### config.mk
export PLATFORM = ihp-sg13g2
export DESIGN_NAME = bcd_digit_source
export DESIGN_NICKNAME = d
export VERILOG_FILES = /design/src/rtl/bcd_digit_source.sv
export SDC_FILE = /design/constraint.sdc
export NUM_CORES = 1
export LEC_CHECK = 0
export BUFFER_PORTS_ARGS = -buffer_cell sg13g2_buf_1
export CAP_MARGIN = 20
export CELL_PAD_IN_SITES_DETAIL_PLACEMENT = 1
export CELL_PAD_IN_SITES_GLOBAL_PLACEMENT = 1
export CORE_ASPECT_RATIO = 1.1
export CORE_MARGIN = 25
export CORE_UTILIZATION = 46
export DETAILED_ROUTE_END_ITERATION = 6
export PLACE_DENSITY_LB_ADDON = 0.1
export SLEW_MARGIN = 10
export SYNTH_ARGS = -nofsm -noshare
export SYNTH_HDL_FRONTEND = slang
export SYNTH_SLANG_ARGS = --single-unit
### constraint.sdc
create_clock -name clk_100MHz -period 1.2 [get_ports clk_100MHz]
set_input_delay 0.18 -clock clk_100MHz [delete_from_list [all_inputs] [get_ports clk_100MHz]]
set_output_delay 0.18 -clock clk_100MHz [all_outputs]
set_load 0.02 [all_outputs]
### src/rtl/bcd_digit_source.sv
// Sequential binary-to-BCD converter (double dabble, one bit per clock) feeding the display scanner.
// Optional build macro: BCD_OVERFLOW_HEX_EN shows raw hex of an out-of-range input instead of "EEEE".
module bcd_digit_source #(
    parameter int unsigned WIDTH = 14
) (
    input  logic             clk_100MHz,
    input  logic             rst_n,
    input  logic             in_valid,
    output logic             in_ready,
    input  logic [WIDTH-1:0] in_value,
    output logic [3:0]       digit3,
    output logic [3:0]       digit2,
    output logic [3:0]       digit1,
    output logic [3:0]       digit0,
    output logic             done,
    output logic             overflow
);

    localparam int unsigned CW = $clog2(WIDTH + 1);

    typedef enum logic [1:0] {
        IDLE,
        SHIFT,
        DONE
    } state_t;

    state_t           state_q, state_d;
    logic [WIDTH-1:0] sr_q, sr_d;
    logic [15:0]      bcd_q, bcd_d;
    logic [CW-1:0]    cnt_q, cnt_d;
    logic             ovf_pend_q, ovf_pend_d;
    logic [15:0]      digits_q, digits_d;
    logic             done_q, done_d;
    logic             overflow_q, overflow_d;
`ifdef BCD_OVERFLOW_HEX_EN
    logic [15:0]      raw_q, raw_d;
`endif

    logic [15:0]      bcd_adj;
    logic [15:0]      ovf_digits;
    logic             in_over;

    // Per-nibble add-3 correction applied ahead of each shift.
    always_comb begin
        bcd_adj = bcd_q;
        for (int unsigned i = 0; i < 4; i++) begin
            if (bcd_q[4*i +: 4] >= 4'd5) begin
                bcd_adj[4*i +: 4] = bcd_q[4*i +: 4] + 4'd3;
            end
        end
    end

    assign in_over = (32'(in_value) > 32'd9999);

`ifdef BCD_OVERFLOW_HEX_EN
    assign ovf_digits = raw_q;
`else
    assign ovf_digits = 16'hEEEE;
`endif

    always_comb begin
        state_d    = state_q;
        sr_d       = sr_q;
        bcd_d      = bcd_q;
        cnt_d      = cnt_q;
        ovf_pend_d = ovf_pend_q;
        digits_d   = digits_q;
        overflow_d = overflow_q;
        done_d     = 1'b0;
`ifdef BCD_OVERFLOW_HEX_EN
        raw_d      = raw_q;
`endif
        case (state_q)
            IDLE: begin
                if (in_valid) begin
                    sr_d       = in_value;
                    bcd_d      = '0;
                    cnt_d      = '0;
                    ovf_pend_d = in_over;
`ifdef BCD_OVERFLOW_HEX_EN
                    raw_d      = 16'(in_value);
`endif
                    state_d    = SHIFT;
                end
            end
            SHIFT: begin
                bcd_d = {bcd_adj[14:0], sr_q[WIDTH-1]};
                sr_d  = {sr_q[WIDTH-2:0], 1'b0};
                cnt_d = cnt_q + 1'b1;
                if (cnt_q == CW'(WIDTH - 1)) begin
                    state_d = DONE;
                end
            end
            DONE: begin
                digits_d   = ovf_pend_q ? ovf_digits : bcd_q;
                overflow_d = ovf_pend_q;
                done_d     = 1'b1;
                state_d    = IDLE;
            end
            default: begin
                state_d = IDLE;
            end
        endcase
    end

    always_ff @(posedge clk_100MHz or negedge rst_n) begin
        if (!rst_n) begin
            state_q    <= IDLE;
            sr_q       <= '0;
            bcd_q      <= '0;
            cnt_q      <= '0;
            ovf_pend_q <= 1'b0;
            digits_q   <= '0;
            done_q     <= 1'b0;
            overflow_q <= 1'b0;
`ifdef BCD_OVERFLOW_HEX_EN
            raw_q      <= '0;
`endif
        end else begin
            state_q    <= state_d;
            sr_q       <= sr_d;
            bcd_q      <= bcd_d;
            cnt_q      <= cnt_d;
            ovf_pend_q <= ovf_pend_d;
            digits_q   <= digits_d;
            done_q     <= done_d;
            overflow_q <= overflow_d;
`ifdef BCD_OVERFLOW_HEX_EN
            raw_q      <= raw_d;
`endif
        end
    end

    assign in_ready = (state_q == IDLE);
    assign digit3   = digits_q[15:12];
    assign digit2   = digits_q[11:8];
    assign digit1   = digits_q[7:4];
    assign digit0   = digits_q[3:0];
    assign done     = done_q;
    assign overflow = overflow_q;

endmodule

**After elaboration in Yosys (flattened, before gate mapping)**

Cells that the tools add are included.

- Add/sub/neg operators: 5
- Equal/unequal tests: 5
- Reduce and logical (&&, ||, !) cells: 5
- Muxes and demuxes: 15
- $lt $le $gt $ge: 5

Operator list:

| kind | count |
|---|---|
| two-way mux 16 bit | 2 |
| one-hot mux 16 bit (2 select lines) | 1 |
| one-hot mux 14 bit (2 select lines) | 1 |
| >= comparator 4 x 3 -> 1 bit, second input constant | 4 |
| two-way mux 4 bit | 4 |
| greater-than comparator 14 bit, second input constant | 1 |
| two-way mux 14 bit | 1 |
| adder 4 x 2 -> 4 bit, second input constant | 3 |
| one-hot mux 4 bit (2 select lines) | 1 |
| AND reduction 2 bit | 3 |
| adder 4 x 1 -> 4 bit, second input constant | 1 |
| == test 4 bit, second input constant | 1 |
| two-way mux 2 bit | 2 |
| != test 2 bit, second input constant | 2 |
| one-hot mux 2 bit (2 select lines) | 1 |
| adder 3 x 2 -> 3 bit, second input constant | 1 |
| two-way mux 3 bit | 1 |
| == test 2 x 1 -> 1 bit, second input constant | 1 |
| == test 2 bit, second input constant | 1 |
| zero test 2 bit | 1 |
| nonzero test 2 bit | 1 |
| two-way mux 1 bit | 1 |

- Output and inout bits: 19
- Flip-flop bits (word level): 55
- Logic and storage cells: 43
- Input port bits: 17

**Longest topological paths before layout**

Gate-level depths: netlist of run 1.

- Depth after elaboration: 3
- Depth in mapped cells: 6
- Mapped depth without buffers: 4

**Worst setup path before layout of run 1**

No wires, ideal clock.

- Kind: register -> register
- Start: register state_q[0]
- End: register sr_q[10]
- Stages on the path, launching flop included: 6
- Setup slack: 0.371 ns
- Buffers on the path: 1
- Arrival time: 0.702 ns
- Period minus slack after synthesis: 0.829 ns
- Setup time: 0.127 ns
- Required time: 1.073 ns
- Cell sequence: dfrbpq_1 nor2b_2 buf_8 and2_1 a21oi_1 o21ai_1

- Cells in the longest elaborated chain, start to end: 3
- Elaborated cells on any way between the ends: 6
- Classes of those cells: eq/ne: 2; mux: 1; reduce/logical: 3

Ends and longest elaborated chain:

| element | RTL line | RTL |
|---|---|---|
| start: declaration | 27 | `state_t state_q, state_d;` |
| start signal: assignment | 120 | `state_q <= state_d;` |
| == test 2 x 1 -> 1 bit / zero test 2 bit (equally long branches) | 73 | `case (state_q)` |
| nonzero test 2 bit (no line) / != test 2 bit (equally long branches) | n/a |  |
| AND reduction 2 bit (no line) | n/a |  |
| end signal: assignment | 121 | `sr_q <= sr_d;` |
| end: declaration | 28 | `logic [WIDTH-1:0] sr_q, sr_d;` |

Several ways; a longest one is shown, not always the timed one.
A chain may end at the register's enable or synchronous reset.

**Worst setup path in the final report of run 1**

- Start: register state_q[0]
- End: register bcd_q[9]

- Cells in the longest elaborated chain, start to end: 3
- Elaborated cells on any way between the ends: 6
- Classes of those cells: eq/ne: 2; mux: 1; reduce/logical: 3

Ends and longest elaborated chain:

| element | RTL line | RTL |
|---|---|---|
| == test 2 x 1 -> 1 bit / zero test 2 bit (equally long branches) | 73 |  |
| nonzero test 2 bit (no line) / != test 2 bit (equally long branches) | n/a |  |
| AND reduction 2 bit (no line) | n/a |  |
| end signal: assignment | 110 | `bcd_q <= '0;` |
| end signal: assignment | 122 | `bcd_q <= bcd_d;` |
| end: declaration | 29 | `logic [15:0] bcd_q, bcd_d;` |

Several ways; a longest one is shown, not always the timed one.

==> reports/metrics.cfg, run 1 <==
[timing]
layout_min_cycle_time_ns=1.02
rsz0062_at_grt=false
tns_ns=0
drv_fanout=0
hold_violations=0
slew_headroom_pct=91.1
drv_slew=0
tightest_slew_ns=0.223
fin_crit_sh_pct=84.6
setup_violations=0
fmax_ghz=0.985
fin_skew_ns=0.00457

[pwr]
p_per_area_nw_per_um2=1190
power.total_mw=6.36
vdd.ir_drop.worst_uv=8890
p_leak_nw=303

[cells_and_area]
layout-drive-gt1-share_pct=4.78
diodes=0
area_growth_pct=9.68
finalNetCount=374
final_common_cell=buf_1
most-common-layout-cells=buf_1, dfrbpq_1, o21ai_1
instances_no_fill=356

[route]
drt-total-wl_um=8440
avgViaCountPerCell=5.94
drc=0
via_count=2113
dr.first_iter.drc_count=99
dr.pass1.iters=4
ant_nets=0
wire_per_inst_um=23.7

[synth]
synth-seq-area-share_pct=55.5
synth_seq_cells=55
synth_comb_area_leader=simple AND/OR/NAND/NOR gates
ys_warn_count=1
synth_xor_area_share_pct=0.897
syn_inst=290
synthMuxAreaShare_pct=0.748
synthSimpleGateAreaFrac_pct=18.9
synth_compound_area_share_pct=15.9
synthFlopType=dfrbpq_1
avgSynthCellArea_um2=16.7
synth_cell_types=25
syn_area_um2=4850
syn_nets=307

[global_routing]
antenna_found_initial=0
grt_overflow_total=0
grt_first_pass_wirelength_um=13700
grt_start_max_net_pins=9
track_usage_pct=5.23
grt_pass1_vias=2237

[critical_path]
path_cells=o21ai_1 > buf_8 > buf_1 > o21ai_1 > nand2b_1
critPathCaptureType=register
path_max_fanout=8
max_stage_delay_ns=0.25
cp.required_ns=1.32
critPathSlowestCell=dfrbpq_1
crit_type=register to register
cp_top_family=buffers and inverters
arrival_ns=1.14
startpoint_type=register
worst_path_most_repeated_cell=o21ai_1
cp_num_buf_inv=2

[cts]
cts.reportedPaths.clkPinSlew_ns=0.05
htree_levels=3
cts_resized=0
hold_buffers=0
clkSinkCount=55
cts_tree=done
cts_setup_buffers=0
insertion_delay_ns=0.24
cts-root-buf=buf_4
cts_buffer_depth=2
numCtsBuffers=9

[floorplanning]
coreArea_um2=10300
io_pins=36
rows=28
die_area_um2=23300
die_h_um=158
die_w_um=148
initial_utilization_pct=47.1
tapCellCount=0

[place]
dp.cells=346
gp_congestion=0.494
dp_hpwl_um=6630
io_buffers=35

[run_status]
run_status=finished, final reports clean

[hold_path]
worst_hold_path_type=primary input to register

[job]
drv_cap=0

routing by layer:
| metal | GRT usage (%) | up-vias | wire length, µm |
|---|---|---|---|
| Metal1 | - | 1151 | - |
| Metal2 | 13.5 | 949 | 4680 |
| Metal3 | 8.12 | 13 | 3700 |
| Metal4 | 0 | 0 | 57 |
| Metal5 | 0 | - | 0 |
cell families (layout without fill, tap and decap cells):
| kind of cell | after synthesis | in the layout |
|---|---|---|
| AOI/OAI and AO/OA | 82 | 82 |
| xor gates and xnor gates | 3 | 3 |
| buffers and inverters | 41 | 107 |
| DFF | 55 | 55 |
| muxes | 2 | 2 |
| and+or+nand+nor | 107 | 107 |
through the flow:
stage                     setup slack [ns]  cell area (µm²)  utilization, %  hold WS, ns
final                                0.185             5320            51.6        0.121
after global placement               0.241             5190            50.3        0.272
after detailed placement             0.185             5190            50.3        0.276
after CTS                            0.165             5320            51.6        0.108
after floorplan                      0.371             4850               -        0.262
after global routing                0.0886             5320            51.6        0.102
worst paths after layout:
path	from	endpoint	slack (ns)	cells after the start
max in group asynchronous	rst_n	sr_q[3]	0.64	2
max reg2reg	state_q[0]	bcd_q[9]	0.18	5
min	in_value[0]	sr_q[0]	0.12	3
min in group asynchronous	rst_n	sr_q[9]	0.27	1
max	state_q[0]	bcd_q[9]	0.18	5
min reg2reg	sr_q[4]	sr_q[4]	0.29	2
tightest hold or removal path: cells and delay by family:
| kind | cells | cell delay, ns |
|---|---|---|
| compound gates | 1 | 0.06 |
| buf+inv | 2 | 0.08 |
state kept, by name, summed over array words and instances, names as in the netlist:
register,count
done,1
cnt_q,4
digits_q,16
state_q,2
ovf_pend_q,1
bcd_q,16
overflow,1
sr_q,14
cells in the mapped netlist (6+ instances only):
cell type | number | area (µm²)
nor2_1 | 11 | 79.8
nand2_1 | 30 | 218
and2_1 | 13 | 118
a22oi_1 | 6 | 65.1
a21oi_1 | 33 | 299
dfrbpq_1 | 55 | 2690
nand2b_1 | 14 | 127
nor3_1 | 20 | 181
o21ai_1 | 38 | 345
buf_8 | 7 | 165
inv_1 | 25 | 136
power by group:
group	total [mW]	switching, mW	internal [mW]
registers	3.91	0.397	3.51
clock network	0.651	0.372	0.279
logic	1.80	1.01	0.790
total	6.36	1.78	4.58
layout make-up:
class,instances,area [µm²]
sequential,55,2690
multi-input combinational,194,1770
clock inverter,1,5.44
inverter,25,136
timing repair buffer,72,588
clock buffer,9,131
fill,715,4990
(Power assumes the default switching activity.)
==> inputs of run 2 (changes only) <==
--- a/config.mk
+++ b/config.mk
@@ -11,7 +11,7 @@
 export CELL_PAD_IN_SITES_GLOBAL_PLACEMENT = 1
 export CORE_ASPECT_RATIO = 1.1
 export CORE_MARGIN = 25
-export CORE_UTILIZATION = 46
+export CORE_UTILIZATION = 42
 export DETAILED_ROUTE_END_ITERATION = 6
 export PLACE_DENSITY_LB_ADDON = 0.1
 export SLEW_MARGIN = 10
==> constraint.sdc (replaced) <==
create_clock -name clk_100MHz -period 0.8 [get_ports clk_100MHz]
set_input_delay 0.12 -clock clk_100MHz [delete_from_list [all_inputs] [get_ports clk_100MHz]]
set_output_delay 0.12 -clock clk_100MHz [all_outputs]
set_load 0.02 [all_outputs]
==> run 2 against run 1 <==
Count of clock-buffer cells in the layout increased by 6. Global-route usage increased by 0.13 points. Critical endpoint is now sr_q[7]. The run now ends with setup timing unresolved. Sequential cell count unchanged. First-iteration DRC count grew 25%. Non-clock buffer count up 24. Critical path depth grew 1. Worst hold slack got worse by 0.077 ns. Highest routed layer unchanged. Wire length is 9.0% higher. Cell area rose by 14%.
==> reports/metrics.cfg, run 2 (synthesized netlist as in run 1, its figures left out) <==
[cells_and_area]
final_util_pct=54.5  ; was 51.6%
most-common-layout-cells=buf_1, dfrbpq_1, o21ai_1  ; unchanged
final_common_cell=buf_1  ; unchanged
fillers=750  ; was 715
area_growth_pct=25.2  ; was 9.68%
finalNetCount=398  ; was 374
design_area_um2=6080  ; was 5320 µm²
layout-drive-gt1-share_pct=19.9  ; was 4.78%
largest_registers=bcd_q x16, digits_q x16, sr_q x14  ; unchanged
diodes=0  ; unchanged

[timing]
whs_ns=0.0436  ; was 0.121 ns
setup_violations=43  ; was 0
drv_fanout=0  ; unchanged
rsz0062_at_grt=true  ; was false
slew_headroom_pct=93.1  ; was 91.1%
drv_slew=0  ; unchanged
fin_crit_sh_pct=108  ; was 84.6%
layout_min_cycle_time_ns=0.866  ; was 1.02 ns
tightest_slew_ns=0.172  ; was 0.223 ns
fin_skew_ns=0.00654  ; was 0.00457 ns
worst_slack_ns=-0.0664  ; was 0.185 ns
fmax_ghz=1.15  ; was 0.985 GHz
tns_ns=-1.54  ; was 0 ns
hold_violations=0  ; unchanged

[place]
dp_hpwl_um=7030  ; was 6630 µm
gp_congestion=0.482  ; was 0.494
dpl_cell_area_um2=5520  ; was 5190 µm²
io_buffers=35  ; unchanged

[critical_path]
critPathCaptureType=register  ; unchanged
cp_num_buf_inv=2  ; unchanged
startpoint_type=register  ; unchanged
path_max_fanout=8  ; unchanged
r2r_cells=6  ; was 5
cp.required_ns=0.91  ; was 1.32 ns
rr_endpoint=sr_q[7]  ; was bcd_q[9]
timing.rr.start=state_q[0]  ; unchanged
max_stage_delay_ns=0.21  ; was 0.25 ns
crit_type=register to register  ; unchanged
arrival_ns=0.98  ; was 1.14 ns
regToRegSetupSlack_ns=-0.07  ; was 0.18 ns
cp_top_family=simple AND/OR/NAND/NOR gates  ; was buffers and inverters
critPathSlowestCell=dfrbpq_2  ; was dfrbpq_1
path_cells=nor2b_2 > buf_8 > buf_16 > and2_1 > a21oi_2 > o21ai_1  ; was o21ai_1 > buf_8 > buf_1 > o21ai_1 > nand2b_1

[floorplanning]
initial_utilization_pct=43.5  ; was 47.1%
die_w_um=152  ; was 148 µm
io_pins=36  ; unchanged
die_h_um=163  ; was 158 µm
rows=29  ; was 28
tapCellCount=0  ; unchanged
coreArea_um2=11200  ; was 10,300 µm²
die_area_um2=24800  ; was 23,300 µm²

[route]
via_count=2234  ; was 2,113
dr.first_iter.drc_count=124  ; was 99
avgViaCountPerCell=5.79  ; was 5.94
wire_per_inst_um=23.8  ; was 23.7 µm
drc=0  ; unchanged
ant_nets=0  ; unchanged
dr.pass1.iters=4  ; unchanged
drt-total-wl_um=9200  ; was 8440 µm

[cts]
cts-root-buf=buf_4  ; unchanged
cts_tree=done  ; unchanged
clkSinkCount=55  ; unchanged
numCtsBuffers=9  ; unchanged
cts.reportedPaths.clkPinSlew_ns=0.05  ; about the same
cts_buffer_depth=2  ; unchanged
insertion_delay_ns=0.24  ; about the same
htree_levels=3  ; unchanged

[hold_path]
hold_depth=3  ; unchanged
min_from=in_value[0]  ; unchanged
worst_hold_path_type=primary input to register  ; unchanged
min_to=sr_q[0]  ; unchanged

[global_routing]
grt_overflow_total=0  ; unchanged
track_usage_pct=5.36  ; was 5.23%
grt_start_max_net_pins=9  ; unchanged
grt_pass1_vias=2390  ; was 2,237
antenna_found_initial=0  ; unchanged
grt_first_pass_wirelength_um=15300  ; was 13,700 µm

[pwr]
p_leak_nw=320  ; was 303 nW
p_per_area_nw_per_um2=1760  ; was 1190 nW/µm²
vdd.ir_drop.worst_uv=9560  ; was 8890 µV

[job]
drv_cap=0  ; unchanged

[run_status]
run_status=complete, but fails checks  ; was finished, final reports clean
violations=setup timing

[run 2: cell count changes in the layout (fill, tap and decap cells not counted), sizes merged]
cell | before | now
buf | 81 | 111
[run 2: worst max path at each step]
stage | startpoint | cells past startpoint | slack (ns) | to
floorplan | state_q[0] | 5 | 0.01 | sr_q[10]
finish | state_q[0] | 6 | -0.07 | sr_q[7]
global route | state_q[0] | 6 | -0.13 | sr_q[7]
CTS | state_q[0] | 6 | -0.07 | sr_q[7]
detailed placement | state_q[0] | 6 | -0.07 | sr_q[13]
global placement | in_valid | 6 | -0.03 | bcd_q[4]
[run 2: worst min-delay path, delay by kind of cell]
| kind | cells | cell delay [ns] |
|---|---|---|
| compound gates | 1 | 0.05 |
| buf+inv | 2 | 0.08 |
[run 2: what timing repair did]
item	in CTS	in global routing
setup buffers	4	1
setup endpoints to repair	51	55
gates resized for setup	26	17
pin swaps	4	8
hold buffers	0	0
[run 2: metal layers]
metal   track usage (%)  vias to the layer above  routed length (µm)
Metal2             14.1                     1017                5090
Metal4                0                        0                  61
Metal5                0                        -                   0
Metal1                -                     1201                   -
Metal3             8.10                       16                4050
[run 2: final cells by class]
type / count / area (µm²) / area share, %
Clock inverter: 1 / 5.44 / 0.0896
Multi-Input combinational cell: 194 / 1900 / 31.3
Sequential cell: 55 / 2700 / 44.4
Inverter: 25 / 136 / 2.24
Clock buffer: 15 / 174 / 2.87
Timing Repair Buffer: 96 / 1160 / 19.1
[run 2: per-stage QoR]
step | power, mW | setup WS (ns) | instances
6_report | 10.7 | -0.0664 | 386
3_3_place_gp | 9.00 | -0.0280 | 366
5_1_grt | 11.4 | -0.127 | 386
3_5_place_dp | 9.12 | -0.0659 | 366
4_1_cts | 10.5 | -0.0721 | 385
2_1_floorplan | 7.99 | 0.0143 | 290
[run 2: power breakdown]
group	internal, mW	switching (mW)
logic	1.94	1.79
clock network	0.503	0.599
registers	5.27	0.584
==> inputs of run 3 (changes only) <==
--- a/config.mk
+++ b/config.mk
@@ -11,9 +11,10 @@
 export CELL_PAD_IN_SITES_GLOBAL_PLACEMENT = 1
 export CORE_ASPECT_RATIO = 1.1
 export CORE_MARGIN = 25
-export CORE_UTILIZATION = 42
+export CORE_UTILIZATION = 50
 export DETAILED_ROUTE_END_ITERATION = 6
 export PLACE_DENSITY_LB_ADDON = 0.1
+export SKIP_LAST_GASP = 1
 export SLEW_MARGIN = 10
 export SYNTH_ARGS = -nofsm -noshare
 export SYNTH_HDL_FRONTEND = slang
==> constraint.sdc (replaced) <==
create_clock -name clk_100MHz -period 1.1 [get_ports clk_100MHz]
set_input_delay 0.165 -clock clk_100MHz [delete_from_list [all_inputs] [get_ports clk_100MHz]]
set_output_delay 0.165 -clock clk_100MHz [all_outputs]
set_load 0.02 [all_outputs]
==> run 3 against run 2 <==
The run now ends clean. Critical path depth is 1 lower. Sequential share of layout area rose by 6.5 points. Sequential cell count stayed put. Maximum frequency down 12%. Via count decreased by 6.2%. Core utilization increased by 3.4 points. Count of clock-buffer cells in the layout fell by 6.
==> reports/metrics.cfg, run 3 (synthesized netlist as in run 1, its figures left out) <==
[cts]
cts_tree=done  ; unchanged
cts_setup_buffers=0  ; was 4
hold_buffers=0  ; unchanged
cts-root-buf=buf_4  ; unchanged
htree_levels=3  ; unchanged
numCtsBuffers=9  ; unchanged
cts.reportedPaths.clkPinSlew_ns=0.05  ; about the same
insertion_delay_ns=0.23  ; was 0.24 ns
cts_buffer_depth=2  ; unchanged
clkSinkCount=55  ; unchanged
cts_resized=0  ; was 26

[hold_path]
min_to=sr_q[0]  ; unchanged
min_from=in_value[0]  ; unchanged
hold_depth=3  ; unchanged
worst_hold_path_type=primary input to register  ; unchanged

[global_routing]
grt_pass1_vias=2337  ; was 2,390
antenna_found_initial=0  ; unchanged
grt_first_pass_wirelength_um=14200  ; was 15,300 µm
track_usage_pct=5.72  ; was 5.36%
grt_overflow_total=0  ; unchanged
grt_start_max_net_pins=9  ; unchanged

[critical_path]
critPathSlowestCell=dfrbpq_1  ; was dfrbpq_2
r2r_cells=5  ; was 6
path_max_fanout=8  ; unchanged
rr_endpoint=cnt_q[1]  ; was sr_q[7]
cp_top_family=buffers and inverters  ; was simple AND/OR/NAND/NOR gates
path_cells=o21ai_1 > buf_2 > buf_1 > a22oi_1 > inv_1  ; was nor2b_2 > buf_8 > buf_16 > and2_1 > a21oi_2 > o21ai_1
critPathCaptureType=register  ; unchanged
cp_num_buf_inv=3  ; was 2
startpoint_type=register  ; unchanged
timing.rr.start=state_q[0]  ; unchanged
regToRegSetupSlack_ns=0.12  ; was -0.07 ns
crit_type=register to register  ; unchanged
arrival_ns=1.10  ; was 0.98 ns
max_stage_delay_ns=0.25  ; was 0.21 ns
cp.required_ns=1.22  ; was 0.91 ns

[cells_and_area]
largest_registers=bcd_q x16, digits_q x16, sr_q x14  ; unchanged
most-common-layout-cells=dfrbpq_1, buf_1, o21ai_1  ; was buf_1, dfrbpq_1, o21ai_1
register_area_um2=2690  ; was 2700 µm²
final_common_cell=dfrbpq_1  ; was buf_1
layout-drive-gt1-share_pct=7.37  ; was 19.9%
area_growth_pct=9.08  ; was 25.2%
diodes=0  ; unchanged
multi_input_area_um2=1770  ; was 1900 µm²
fillers=632  ; was 750
finalNetCount=371  ; was 398
final_util_pct=57.9  ; was 54.5%

[floorplanning]
die_area_um2=22100  ; was 24,800 µm²
tapCellCount=0  ; unchanged
io_pins=36  ; unchanged
coreArea_um2=9150  ; was 11,200 µm²
initial_utilization_pct=53.0  ; was 43.5%
rows=26  ; was 29
die_h_um=153  ; was 163 µm
die_w_um=144  ; was 152 µm

[run_status]
run_status=finished, final reports clean  ; was complete, but fails checks

[place]
dp_hpwl_um=6610  ; was 7030 µm
post-place-ws_ns=0.0885  ; was -0.0659 ns
io_buffers=35  ; unchanged
gp_congestion=0.479  ; was 0.482

[pwr]
p_per_area_nw_per_um2=1310  ; was 1760 nW/µm²
vdd.ir_drop.worst_uv=6080  ; was 9560 µV
p_leak_nw=229  ; was 320 nW

[route]
wire_per_inst_um=24.1  ; was 23.8 µm
dr.first_iter.drc_count=116  ; was 124
drt-total-wl_um=8500  ; was 9200 µm
wl_metal3_um=3640  ; was 4050 µm
drc=0  ; unchanged
avgViaCountPerCell=5.93  ; was 5.79
wl_metal4_um=80  ; was 61 µm
metal2_length_um=4780  ; was 5090 µm
via_count=2095  ; was 2,234
dr.pass1.iters=4  ; unchanged
ant_nets=0  ; unchanged

[timing]
drv_slew=0  ; unchanged
layout_min_cycle_time_ns=0.979  ; was 0.866 ns
fmax_ghz=1.02  ; was 1.15 GHz
hold_violations=0  ; unchanged
tns_ns=0  ; was -1.54 ns
worst_slack_ns=0.121  ; was -0.0664 ns
rsz0062_at_grt=false  ; was true
fin_crit_sh_pct=89.0  ; was 108%
setup_violations=0  ; was 43
slew_headroom_pct=90.8  ; was 93.1%
drv_fanout=0  ; unchanged
tightest_slew_ns=0.230  ; was 0.172 ns
fin_skew_ns=0.00632  ; was 0.00654 ns

[job]
drv_cap=0  ; unchanged

run 3: changes by cell type in the layout (fill, tap and decap cells not counted), sizes merged:
cell  previous run  this run
buf            111        78
run 3: power by group:
group          internal, mW  switching [mW]
Combinational         0.875            1.11
Clock                 0.305           0.405
Sequential             3.83           0.435
Total                  5.01            1.95
run 3: how the worst max path moves through the flow:
stage | to | startpoint | depth (start not counted) | slack [ns]
floorplan | sr_q[10] | state_q[0] | 5 | 0.27
global placement | sr_q[4] | state_q[0] | 5 | 0.15
detailed placement | sr_q[2] | state_q[0] | 5 | 0.09
CTS | sr_q[5] | state_q[0] | 5 | 0.08
global route | sr_q[1] | state_q[0] | 5 | 0.03
finish | cnt_q[1] | state_q[0] | 5 | 0.12
run 3: final cells by class:
cell class / instances / share of cell area (%)
multi-input cells: 194 / 33.4
clock buffers: 9 / 2.47
inverters: 25 / 2.57
clock inverters: 1 / 0.103
repair buffers: 69 / 10.6
flip-flops and latches: 55 / 50.9
run 3: worst register-to-register path, stage by stage (launching register included):
cell and delay, ns:
dfrbpq_1 0.25, o21ai_1 0.16, buf_2 0.17, buf_1 0.15
a22oi_1 0.10, inv_1 0.04
run 3: layer usage:
layer / GRT usage, % / vias up / share of wire (%)
Metal5: 0 / - / 0
Metal4: 0 / 0 / 0.94
Metal3: 8.58 / 19 / 43
Metal2: 14.9 / 937 / 56
Metal1: - / 1139 / -
run 3: per-stage QoR:
step	power (mW)	hold WS, ns	cells	area (µm²)
4_1_cts	7.03	0.0918	353	5290
6_report	6.96	0.101	353	5290
3_3_place_gp	6.22	0.271	343	5160
3_5_place_dp	6.31	0.274	343	5160
2_1_floorplan	5.81	0.262	290	4850
5_1_grt	7.45	0.0898	353	5290
